`src/rtl/ir_int_registers_pkg.sv`:
```
// ir_int_registers_pkg: shared z80 interrupt-mode encodings and EI delay limit
package ir_int_registers_pkg;
  typedef enum logic [1:0] {IM0 = 2'd0, IM1 = 2'd1, IM2 = 2'd2} im_t;
  localparam int EI_DELAY_MAX = 15;
  function automatic logic [1:0] im_map(input logic [1:0] v);
    return (v == 2'd3) ? IM2 : v;
  endfunction
endpackage

```
`src/rtl/ir_int_registers_int_ctl.sv`:
```
// int_ctl: IFF1/IFF2, interrupt mode and EI-delay counter
module int_ctl
  import ir_int_registers_pkg::*;
#(
  parameter int EI_DELAY = 1
) (
  input  logic       clk,
  input  logic       reset,
  input  logic       instr_done,
  input  logic       ei,
  input  logic       di,
  input  logic       retn,
  input  logic       int_ack,
  input  logic       nmi_ack,
  input  logic       im_wr,
  input  logic [1:0] im_in,
  output logic       iff1,
  output logic       iff2,
  output logic [1:0] im,
  output logic       ei_pending,
  output logic       int_enable
);
  localparam int CW = $clog2(EI_DELAY + 1);
  logic [CW-1:0] cnt, cnt_n;
  logic iff1_n, iff2_n;
  logic clr;
  // next state: nmi_ack > int_ack/di > ei > retn; the counter freezes on nmi_ack
  always_comb begin
    clr = int_ack | di;
    iff1_n = nmi_ack ? 1'b0 : clr ? 1'b0 : ei ? 1'b1 : retn ? iff2 : iff1;
    iff2_n = nmi_ack ? iff2 : clr ? 1'b0 : ei ? 1'b1 : iff2;
    cnt_n = nmi_ack ? cnt : clr ? '0 : ei ? CW'(EI_DELAY) :
            (instr_done && cnt != '0) ? cnt - 1'b1 : cnt;
  end
  // state register with synchronous active-low reset
  always_ff @(posedge clk) begin
    if (!reset) begin
      iff1 <= 1'b0;
      iff2 <= 1'b0;
      cnt  <= '0;
      im   <= IM0;
    end else begin
      iff1 <= iff1_n;
      iff2 <= iff2_n;
      cnt  <= cnt_n;
      im   <= im_wr ? im_map(im_in) : im;
    end
  end
  assign ei_pending = cnt != '0;
  assign int_enable = iff1 & ~ei_pending;
endmodule

```
`src/rtl/ir_int_registers.sv`:
```
// ir_int_registers: Z80 I/R registers with refresh increment plus interrupt control
module ir_int_registers
  import ir_int_registers_pkg::*;
#(
  parameter int DATA_WIDTH   = 8,
  parameter int REFRESH_BITS = 7,
  parameter int EI_DELAY     = 1
) (
  input  logic                    clk,
  input  logic                    reset,
  input  logic                    i_wr,
  input  logic [DATA_WIDTH-1:0]   i_in,
  input  logic                    r_wr,
  input  logic [DATA_WIDTH-1:0]   r_in,
  input  logic                    m1_inc,
  input  logic                    instr_done,
  input  logic                    ei,
  input  logic                    di,
  input  logic                    retn,
  input  logic                    int_ack,
  input  logic                    nmi_ack,
  input  logic                    im_wr,
  input  logic [1:0]              im_in,
  output logic [DATA_WIDTH-1:0]   reg_i,
  output logic [DATA_WIDTH-1:0]   reg_r,
  output logic [2*DATA_WIDTH-1:0] refresh_addr,
  output logic                    iff1,
  output logic                    iff2,
  output logic [1:0]              im,
  output logic                    ei_pending,
  output logic                    int_enable
);
  localparam logic [DATA_WIDTH-1:0] R_MASK = {DATA_WIDTH{1'b1}} >> (DATA_WIDTH - REFRESH_BITS);
  logic [DATA_WIDTH-1:0] r_inc;
  // only the low refresh bits count; the upper bits of R are preserved
  always_comb r_inc = (reg_r & ~R_MASK) | ((reg_r + 1'b1) & R_MASK);
  // I/R registers; an explicit R write wins over the refresh increment
  always_ff @(posedge clk) begin
    if (!reset) begin
      reg_i <= '0;
      reg_r <= '0;
    end else begin
      reg_i <= i_wr ? i_in : reg_i;
      reg_r <= r_wr ? r_in : m1_inc ? r_inc : reg_r;
    end
  end
  assign refresh_addr = {reg_i, reg_r};
  int_ctl #(.EI_DELAY(EI_DELAY)) u_int_ctl (
    .clk        (clk),
    .reset      (reset),
    .instr_done (instr_done),
    .ei         (ei),
    .di         (di),
    .retn       (retn),
    .int_ack    (int_ack),
    .nmi_ack    (nmi_ack),
    .im_wr      (im_wr),
    .im_in      (im_in),
    .iff1       (iff1),
    .iff2       (iff2),
    .im         (im),
    .ei_pending (ei_pending),
    .int_enable (int_enable)
  );
endmodule

```
`config.mk`:
```
export PLATFORM = ihp-sg13g2
export DESIGN_NAME = ir_int_registers
export DESIGN_NICKNAME = d
export VERILOG_FILES = /design/src/rtl/ir_int_registers_pkg.sv /design/src/rtl/ir_int_registers_int_ctl.sv /design/src/rtl/ir_int_registers.sv
export SDC_FILE = /design/constraint.sdc
export NUM_CORES = 1
export LEC_CHECK = 0
export ABC_AREA = 1
export BUFFER_PORTS_ARGS = -buffer_cell sg13g2_buf_2
export CORE_UTILIZATION = 47
export CTS_BUF_LIST = sg13g2_buf_2 sg13g2_buf_4 sg13g2_buf_8
export CTS_CLUSTER_SIZE = 8
export DETAILED_ROUTE_END_ITERATION = 7
export PLACE_DENSITY = 0.91
export SLEW_MARGIN = 20
export SYNTH_ARGS = -nofsm -noshare
export SYNTH_HDL_FRONTEND = slang
export SYNTH_SLANG_ARGS = --single-unit
```
`constraint.sdc`:
```
create_clock -name clk -period 1 [get_ports clk]
set_input_delay 0.2 -clock clk [delete_from_list [all_inputs] [get_ports clk]]
set_output_delay 0.2 -clock clk [all_outputs]
set_load 0.03 [all_outputs]
```
Word-level counts from Yosys, hierarchy flattened

Index checks and enable logic that the tools add are counted.

Add/sub/neg operators: 2
Equal/unequal tests: 1
Muxes and demuxes: 10
Bitwise logic cells: 6
Reductions and logical operators: 8

Operator list:

| operator              | count |
|---|---|
| $mux W8               | 2 |
| $or A8 B7 Y8          | 1 |
| $add A7 B1 Y7 const B | 1 |
| $mux W1               | 7 |
| $reduce_bool A2 Y1    | 3 |
| $reduce_and A2 Y1     | 2 |
| $not A1 Y1            | 3 |
| $reduce_bool A3 Y1    | 1 |
| $reduce_or A3 Y1      | 1 |
| $eq A2 B2 Y1 const B  | 1 |
| $mux W2               | 1 |
| $and A1 B1 Y1         | 1 |
| $logic_and A1 B1 Y1   | 1 |
| $or A1 B1 Y1          | 1 |
| $sub A1 B1 Y1 const B | 1 |

Bits in registers: 21
Input port bits: 30
Output and inout bits: 38
Word-level logic and storage cells: 33

Logic depth before layout (Yosys ltp)

Gate-level depths: netlist of run 1.

Depth after elaboration: 4
Mapped depth: 6
Mapped depth without buffers: 6

By module

A second synthesis of run 1 with hierarchy kept.

Cells, all modules: 143
Area, all modules: 2,053.7 um^2

By module, submodules not included:

| module           | times used | cells an instance | area an instance (um^2) | seq. area each (um^2) |
|---|---|---|---|---|
| ir_int_registers | 1          | 111               | 1,560.2                 | 783.8 |
| int_ctl          | 1          | 32                | 493.5                   | 244.9 |

Worst setup path before layout of run 1

Ideal clock, no wire load.

Path type: register to register
Start point: reg reg_r[0]
End point: reg reg_r[5]
Library setup time: 125 ps
Arrival: 745 ps
Required time: 875 ps
Path slack: 130 ps
Stages on the path, launching flop included: 7
Buffers on the path: 0
Clock period less this slack: 870 ps
Path through: dfrbpq_1 nand2_2 nor3_2 nand2_1 nand2_1 nand3_1 a21oi_1

Cells in the longest elaborated chain, start to end: 4

Ends and longest elaborated chain:

| element                | line                   | RTL |
|---|---|---|
| from (decl)            | ir_int_registers.sv:25 | `output logic [DATA_WIDTH-1:0] reg_r,` |
| from (signal assigned) | ir_int_registers.sv:44 | `reg_r <= r_wr ? r_in : m1_inc ? r_inc : reg_r;` |
| $add A7 B1 Y7          | ir_int_registers.sv:36 | `always_comb r_inc = (reg_r & ~R_MASK) \| ((reg_r + 1'b1) & R_MASK);` |
| $or A8 B7 Y8           | ir_int_registers.sv:36 |  |
| $mux W8 (2 in series)  | ir_int_registers.sv:44 |  |

No other way between the ends. The select of a mux whose other input is x is not followed.
A chain may end at the register's enable or synchronous reset.

Worst setup path in the final report of run 1

Ends and elaborated chain as after synthesis.

==> impl_metrics.json, run 1 <==
{
  "route.metal3.wl_um": 1620,
  "die-height_um": 99.7,
  "grt_setup_unrepaired": "yes",
  "max-vdd-ir-drop_v": 0.00754,
  "largest_net_degree_at_the_start_of_global_routing": 9,
  "dp_slack_ns": 0.0879,
  "average_cell_area_after_synthesis_um2": 14.6,
  "slew_headroom_pct": 91.0,
  "post_drt_via_cell_ratio": 5.00,
  "crit_path_start_kind": "flip-flop",
  "final-max-slew-violation-count": 0,
  "setup_total_negative_slack_ns": 0,
  "synth_cell_types": 22,
  "postRouteWirelength_um": 4740,
  "main_combinational_cell_family_by_area_after_synthesis": "compound AO/OA/AOI/OAI gates",
  "fp.dieW_um": 99.7,
  "taps": 0,
  "arrival_ns": 1.00,
  "synthesis.yosys.warnings": 1,
  "cts-root-buf": "buf_2",
  "powerDensity_nw_per_um2": 666,
  "design.portCount": 68,
  "buffer_ports.inserted": 67,
  "wl_metal2_um": 2970,
  "cts_max_path_buffers": 2,
  "final.fill_count": 205,
  "final.min_clock_period_ns": 0.924,
  "drcViolationCount": 0,
  "cts_made_buffers": 5,
  "grtUsageTotal_pct": 6.78,
  "share_of_layout_cells_above_drive_strength_1_pct": 36.1,
  "postSynthRegisterBits": 21,
  "synthesis.area_um2": 1970,
  "worst_slack_ns": 0.0755,
  "vias_in_the_first_global_route": 1093,
  "timing.final.setup_violations": 0,
  "finish.net_count": 245,
  "antenna_found_initial": 0,
  "detailroute.via_count": 1081,
  "syn_to_layout_area_delta_pct": 36.3,
  "worst_skew_ns": 0.00189,
  "clock.fmax_mhz": 1080,
  "first_iter_violations": 53,
  "cts_hold_buffers": 0,
  "worst-path-max-fanout": 6,
  "clkSlewWorstSetupHoldPaths_ns": 0.07,
  "cpMostUsedCell": "nand2_1",
  "num_rows": 16,
  "pins_over_their_fanout_limit": 0,
  "crit_path_end_kind": "flip-flop",
  "worst_path_largest_cell_delay_ns": 0.23,
  "cts_max_level": 2,
  "die_area_um2": 9940,
  "hpwl_um": 3940,
  "detail_route.first_pass.iterations": 4,
  "outcome": "finished clean",
  "cp_slowest_cell": "dfrbpq_2",
  "grt_pass1_wl_um": 7090,
  "grt_remaining_overflow": 0,
  "synth_compound_gate_area_share_pct": 19.1,
  "clkLatencyLatePin_ns": 0.19,
  "crit_type": "reg -> reg",
  "timing_worst_slew_pin_value_ns": 0.226,
  "proportion_of_synthesized_chip_area_in_sequential_cells_pct": 52.3,
  "worst-endpoint-required_ns": 1.07,
  "min_period_over_period_pct": 92.4,
  "avgRoutedWirePerCell_um": 21.9,
  "share_of_synthesized_cell_area_in_and_or_nand_and_nor_gates_pct": 14.1,
  "route.metal4.wl_um": 144,
  "place_congestion": 0.542,
  "syn_inst": 135,
  "stdcell_count": 216,
  "tritoncts_clock_tree": "done",
  "synth-xor-area-share_pct": 0,
  "initial_core_util_pct": 50.6,
  "final_antenna_net_count": 0,
  "final_hold_viol_count": 0,
  "antenna_diodes": 0,
  "core_um2": 3890,
  "maxCapViolations": 0,
  "mux_cell_area_share_after_synthesis_pct": 0,
  "post-place-cells": 207,
  "tritoncts_num_sinks": 21,
  "critical_path.cell_chain": "nand2_2, nor3_2, nand2_1, nand2_1, nand3_1, a21oi_1",
  "leakagePower_nw": 89.0,
  "min-delay-path-class": "in -> reg"
}
## registers in the layout, indices dropped and copies added, names as in the netlist
signal	cells
u_int_ctl.ei_pending	1
reg_r	8
u_int_ctl.iff2	1
u_int_ctl.iff1	1
reg_i	8
u_int_ctl.im	2
## final timing paths
path,startpoint,to,slack (ns),cells past startpoint
max,reg_r[0],reg_r[5],0.08,6
min,nmi_ack,u_int_ctl.iff1,0.13,2
max reg2reg,reg_r[0],reg_r[5],0.08,6
min reg2reg,u_int_ctl.im[0],u_int_ctl.im[0],0.31,2
## routing by layer
| metal | vias to the layer above | track usage (%) | share of wire (%) |
|---|---|---|---|
| Metal1 | 585 | - | - |
| Metal2 | 468 | 19.6 | 63 |
| Metal3 | 28 | 8.55 | 34 |
| Metal4 | 0 | 0.501 | 3.0 |
| Metal5 | - | 0 | 0 |
## logic make-up after synthesis
family	after synthesis
AO/OA/AOI/OAI	39
AND/OR/NAND/NOR	30
other	1
buffers and inverters	44
flip-flops	21
## stage by stage
stage          utilization [%]  area [µm²]  power, mW  hold WS, ns
2_1_floorplan                -        2110       1.40        0.260
3_3_place_gp              67.1        2610       1.51        0.294
3_5_place_dp              67.1        2610       1.51        0.296
4_1_cts                   68.7        2670       1.79        0.121
5_1_grt                   69.0        2680       1.86        0.108
6_report                  69.0        2680       1.79        0.130
## cell usage in the layout (no fill, tap or decap)
cell      instances
buf_2            72
inv_1            27
tiehi            21
a21oi_1          19
dfrbpq_1         18
o21ai_1          12
nand2_1          11
a22oi_1           6
buf_1             6
nand3_1           5
dfrbpq_2          3
nor2_1            2
nand3b_1          2
a221oi_1          2
nand2b_1          2
nor2b_1           1
nand2_2           1
nor3_2            1
nor2b_2           1
nand4_1           1
or2_1             1
and4_1            1
nor4_1            1
## timing repair
item                       in CTS  in global routing
setup endpoints to repair       0                  2
gates resized for setup         0                  3
setup buffers                   0                  1
## critical path: cells and delay by family, from the launching register on
family	cells	cell delay, ns
flip-flops	1	0.23
AO/OA/AOI/OAI	1	0.08
AND/OR/NAND/NOR	5	0.49
## final cells by class
type                    instances  area, µm²  area share (%)
flip-flops and latches         21       1030            38.5
multi-input cells              69        653            24.3
repair buffers                 73        651            24.3
tie cells                      21        152            5.68
inverters                      24        131            4.87
clock buffers                   5       45.4            1.69
clock inverters                 3       16.3           0.609
## power breakdown
| part | internal, mW | switching, mW | total [mW] |
|---|---|---|---|
| Sequential | 1.18 | 0.0276 | 1.21 |
| Clock | 0.109 | 0.183 | 0.292 |
| Combinational | 0.105 | 0.179 | 0.284 |
| Total | 1.40 | 0.390 | 1.79 |
## Yosys cell counts, drive strengths merged
| master | n | area, µm² |
|---|---|---|
| nand3b | 2 | 25.4 |
| dfrbpq | 21 | 1030 |
| and4 | 1 | 14.5 |
| inv | 24 | 131 |
| nor2 | 2 | 14.5 |
| a21oi | 19 | 172 |
| nor3 | 1 | 16.3 |
| o21ai | 12 | 109 |
| nor2b | 2 | 21.8 |
| nand2 | 12 | 90.7 |
| nand3 | 5 | 45.4 |
| tiehi | 1 | 7.26 |
| a22oi | 6 | 65.1 |
| nor4 | 1 | 10.9 |
| nand2b | 2 | 18.1 |
| nand4 | 1 | 10.9 |
| or2 | 1 | 9.07 |
| a221oi | 2 | 29.0 |
| buf | 20 | 149 |
Note: power is estimated with default switching activity, not from simulation.
==> inputs of run 2 (changes only) <==
- CTS_CLUSTER_SIZE: 8 -> unset
- PLACE_DENSITY: 0.91 -> 0.89
==> run 2 against run 1 <==
Total power is 0.61% higher. Critical path depth stayed put. Cell area is 0.14% higher. Largest power group unchanged.
==> impl_metrics.json, run 2 (synthesis results as in run 1) <==
{
  "final.fill_count": 185,
  "clock.fmax_mhz": 1060,
  "worst-endpoint-required_ns": 1.08,
  "largest_net_degree_at_the_start_of_global_routing": 9,
  "min_period_over_period_pct": 94.8,
  "timing_worst_slew_pin_value_ns": 0.217,
  "pins_over_their_fanout_limit": 0,
  "core_um2": 3890,
  "fp.dieW_um": 99.7,
  "crit_path_start_kind": "flip-flop",
  "max-vdd-ir-drop_v": 0.00434,
  "antenna_found_initial": 0,
  "tritoncts_num_sinks": 21,
  "die-height_um": 99.7,
  "grt_pass1_wl_um": 7500,
  "postRouteWirelength_um": 4940,
  "whs_ns": 0.126,
  "worst-path-max-fanout": 5,
  "largestRegisters": "reg_i (8), reg_r (8), u_int_ctl.im (2)",
  "outcome": "finished clean",
  "die_area_um2": 9940,
  "slew_headroom_pct": 91.4,
  "drcViolationCount": 0,
  "arrival_ns": 1.02,
  "crit_type": "reg -> reg",
  "syn_to_layout_area_delta_pct": 36.5,
  "mostFrequentLayoutCells": "buf_2 (72), inv_1 (27), tiehi (21)",
  "cts_made_buffers": 5,
  "first_iter_violations": 71,
  "crit_path_end_kind": "flip-flop",
  "clkLatencyLatePin_ns": 0.20,
  "grtUsageTotal_pct": 7.22,
  "route.metal3.wl_um": 1710,
  "finish.net_count": 246,
  "cts_max_level": 2,
  "grt_remaining_overflow": 0,
  "avgRoutedWirePerCell_um": 22.8,
  "final_antenna_net_count": 0,
  "final-max-slew-violation-count": 0,
  "detail_route.first_pass.iterations": 4,
  "tritoncts_clock_tree": "done",
  "route.metal4.wl_um": 111,
  "cts_hold_buffers": 0,
  "wl_metal2_um": 3110,
  "antenna_diodes": 0,
  "timing.final.setup_violations": 0,
  "post_drt_via_cell_ratio": 5.18,
  "detailroute.via_count": 1125,
  "cts_max_path_buffers": 2,
  "initial_core_util_pct": 50.6,
  "place_congestion": 0.527,
  "design.portCount": 68,
  "hpwl_um": 4210,
  "maxCapViolations": 0,
  "detailed_place.area_um2": 2620,
  "powerDensity_nw_per_um2": 670,
  "vias_in_the_first_global_route": 1096,
  "worst_skew_ns": 0.00390,
  "share_of_layout_cells_above_drive_strength_1_pct": 35.0,
  "clkSlewWorstSetupHoldPaths_ns": 0.07,
  "taps": 0,
  "cts-root-buf": "buf_2",
  "final_design_area_no_fill_um2": 2690,
  "leakagePower_nw": 92.6,
  "final.min_clock_period_ns": 0.948,
  "num_rows": 16,
  "mostFrequentLayoutCell": "buf_2",
  "final_hold_viol_count": 0,
  "min-delay-path-class": "in -> reg",
  "buffer_ports.inserted": 67
}
## run 2: cell count changes in the layout (fill, tap and decap cells not counted), sizes merged
cell,previous run,this run
buf,78,79
## run 2: per-stage QoR
| step | util (%) | power, mW | instances | setup TNS, ns | setup slack [ns] |
|---|---|---|---|---|---|
| CTS | 68.8 | 1.80 | 216 | 0 | 0.0785 |
| global placement | 67.3 | 1.51 | 208 | 0 | 0.175 |
| finish | 69.1 | 1.80 | 217 | 0 | 0.0522 |
| global route | 69.1 | 1.87 | 217 | -0.0400 | -0.0400 |
| detailed placement | 67.3 | 1.52 | 208 | 0 | 0.103 |
| floorplan | - | 1.40 | 155 | 0 | 0.130 |
## run 2: path summary, 6_finish.rpt
kind                   start               to  slack (ns)  cells past startpoint
max                 reg_r[1]         reg_r[5]        0.05                      6
min                  nmi_ack   u_int_ctl.iff1        0.13                      2
max reg2reg         reg_r[1]         reg_r[5]        0.05                      6
min reg2reg  u_int_ctl.im[0]  u_int_ctl.im[0]        0.32                      2
## run 2: timing repair
action	CTS	global route
setup buffers	0	1
setup endpoints to repair	0	2
gates resized for setup	0	1
## run 2: power by group
group	internal [mW]	switching, mW
registers	1.18	0.0273
logic	0.105	0.182
clock network	0.109	0.193
total	1.40	0.403
## run 2: worst max-delay path: stages, from the launching register on
cell,delay (ns)
dfrbpq_1,0.23
nand2_2,0.09
nor3_2,0.17
nand2_1,0.12
nand2_1,0.05
nand3_1,0.07
a21oi_1,0.09
## run 2: routing by layer
metal   track usage (%)  share of wire [%]  vias up
Metal1                -                  -      587
Metal4                0                2.2        2
Metal3             8.74                 35       34
Metal5                0               0.12        -
Metal2             21.8                 63      502
## run 2: area by class of cell
| class | instances | area, µm² | share of cell area (%) |
|---|---|---|---|
| inverters | 24 | 131 | 4.86 |
| clock buffers | 5 | 45.4 | 1.69 |
| repair buffers | 74 | 659 | 24.5 |
| tie cells | 21 | 152 | 5.67 |
| multi-input cells | 69 | 653 | 24.3 |
| clock inverters | 3 | 16.3 | 0.608 |
| flip-flops and latches | 21 | 1030 | 38.4 |
==> inputs of run 3 (changes only) <==
- CORE_MARGIN: unset -> 20
- CORE_UTILIZATION: 47 -> 50
- PLACE_DENSITY: 0.89 -> 0.94
- clock period: 1 -> 1.2 ns (I/O delays scaled with it)
==> run 3 against run 2 <==
Sequential cell count unchanged. Non-clock buffer count decreased by 2. Final cell count shrank 0.92%. Maximum frequency down 2.4%. First-iteration DRC count shrank 23%. Sequential power decreased by 17%. Clock power decreased by 19%. Critical path type unchanged.
==> impl_metrics.json, run 3 (synthesis results as in run 1) <==
{
  "outcome": "finished clean",
  "design.portCount": 68,
  "arrival_ns": 1.04,
  "vias_in_the_first_global_route": 1085,
  "final_antenna_net_count": 0,
  "share_comb_of_total_power_pct": 16.1,
  "clock.fmax_mhz": 1030,
  "pins_over_their_fanout_limit": 0,
  "crit_type": "reg -> reg",
  "place_congestion": 0.580,
  "tritoncts_num_sinks": 21,
  "antenna_found_initial": 0,
  "leakagePower_nw": 68.5,
  "route.metal3.wl_um": 1890,
  "post_drt_via_cell_ratio": 5.06,
  "grt_setup_unrepaired": "no",
  "postRouteWirelength_um": 5300,
  "syn_to_layout_area_delta_pct": 35.7,
  "avgRoutedWirePerCell_um": 24.7,
  "antenna_diodes": 0,
  "worst_skew_ns": 0.00372,
  "mostFrequentLayoutCells": "buf_2 (72), inv_1 (27), dfrbpq_1 (21), tiehi (21), a21oi_1 (19)",
  "cts_hold_buffers": 0,
  "r2r-end": "reg_r[6]",
  "initial_core_util_pct": 55.6,
  "largest_net_degree_at_the_start_of_global_routing": 9,
  "timing.hold.worst_endpoint": "u_int_ctl.iff1",
  "detail_route.first_pass.iterations": 4,
  "holdPathStages": 2,
  "cts_made_buffers": 5,
  "tritoncts_clock_tree": "done",
  "postCtsSetupBuffers": 0,
  "timing.final.setup_violations": 0,
  "first_iter_violations": 55,
  "hold_path_startpoint": "nmi_ack",
  "r2r_path_start": "reg_r[0]",
  "grt_remaining_overflow": 0,
  "buffer_ports.inserted": 67,
  "largestRegisters": "reg_i (8), reg_r (8), u_int_ctl.im (2)",
  "slew_headroom_pct": 91.3,
  "min_period_over_period_pct": 80.9,
  "clockPowerShare_pct": 16.3,
  "die_area_um2": 10600,
  "finish.net_count": 244,
  "final.fill_count": 175,
  "cells_resized_by_post_cts_repair": 0,
  "worst-path-max-fanout": 6,
  "core_um2": 3540,
  "num_rows": 15,
  "power_switching_share_pct": 22.1,
  "psw_mw": 0.331,
  "cts-root-buf": "buf_2",
  "drcViolationCount": 0,
  "final_hold_viol_count": 0,
  "share_of_layout_cells_above_drive_strength_1_pct": 34.9,
  "route.metal4.wl_um": 135,
  "fp.dieW_um": 103,
  "timing_worst_slew_pin_value_ns": 0.219,
  "crit_path_end_kind": "flip-flop",
  "cts_max_path_buffers": 2,
  "cellInternalPower_mw": 1.16,
  "clkLatencyLatePin_ns": 0.19,
  "grtUsageTotal_pct": 7.05,
  "reg2reg_depth": 6,
  "final.min_clock_period_ns": 0.971,
  "max-vdd-ir-drop_v": 0.00620,
  "maxCapViolations": 0,
  "power_frac_seq_pct": 67.5,
  "mostFrequentLayoutCell": "buf_2",
  "hpwl_um": 4570,
  "final-max-slew-violation-count": 0,
  "wl_metal2_um": 3280,
  "design_power_total_mw": 1.49,
  "multi_input_comb_area_um2": 653,
  "crit_path_start_kind": "flip-flop",
  "r2r_slack_ns": 0.23,
  "worst-endpoint-required_ns": 1.27,
  "min-delay-path-class": "in -> reg",
  "setup_total_negative_slack_ns": 0,
  "grt_pass1_wl_um": 7880,
  "clkSlewWorstSetupHoldPaths_ns": 0.07,
  "detailroute.via_count": 1088,
  "cts_max_level": 2,
  "seq_area_um2": 1030,
  "powerDensity_nw_per_um2": 559,
  "die-height_um": 103,
  "taps": 0
}
==> run 3: worst max-delay path, cell delays in order, from the launching register on <==
cell and delay [ns]:
dfrbpq_1 0.26, nand2_2 0.10, nor3_2 0.15, nand2_1 0.12
nand2_1 0.06, nand3_1 0.07, a21oi_1 0.08
==> run 3: per-stage QoR <==
step,area [µm²],cells,util (%),setup slack [ns],hold WS [ns]
2_1_floorplan,2110,155,-,0.330,0.300
3_3_place_gp,2610,207,73.7,0.384,0.294
3_5_place_dp,2610,207,73.7,0.273,0.322
4_1_cts,2670,215,75.5,0.244,0.175
5_1_grt,2670,215,75.5,0.175,0.155
6_report,2670,215,75.5,0.229,0.179
==> run 3: power groups by stage <==
stage,Sequential (mW),Combinational (mW),Clock [mW]
CTS,1.01,0.242,0.250
global placement,1.02,0.232,0
floorplan,1.06,0.107,0
detailed placement,1.03,0.241,0
finish,1.01,0.241,0.244
global route,1.01,0.261,0.278
==> run 3: worst max path at each step <==
stage                        start  slack (ns)  cells past startpoint  endpoint
after global placement        r_wr        0.38                      5  reg_r[1]
after global routing      reg_r[0]        0.18                      6  reg_r[5]
final                     reg_r[0]        0.23                      6  reg_r[6]
after detailed placement  reg_r[0]        0.27                      6  reg_r[6]
after floorplan           reg_r[0]        0.33                      6  reg_r[5]
after CTS                 reg_r[0]        0.24                      6  reg_r[6]
==> run 3: cell type report <==
| cell class | count | area share (%) |
|---|---|---|
| clock buffer | 5 | 1.70 |
| clock inverter | 3 | 0.611 |
| inverter | 24 | 4.89 |
| multi-input combinational | 69 | 24.5 |
| sequential | 21 | 38.5 |
| tie | 21 | 5.71 |
| timing repair buffer | 72 | 24.1 |
==> run 3: metal layers <==
metal	vias to the layer above	global-route usage [%]	part of all wire [%]
Metal2	480	20.7	62
Metal3	26	9.12	36
Metal4	0	0	2.5
Metal5	-	0	0
Metal1	582	-	-
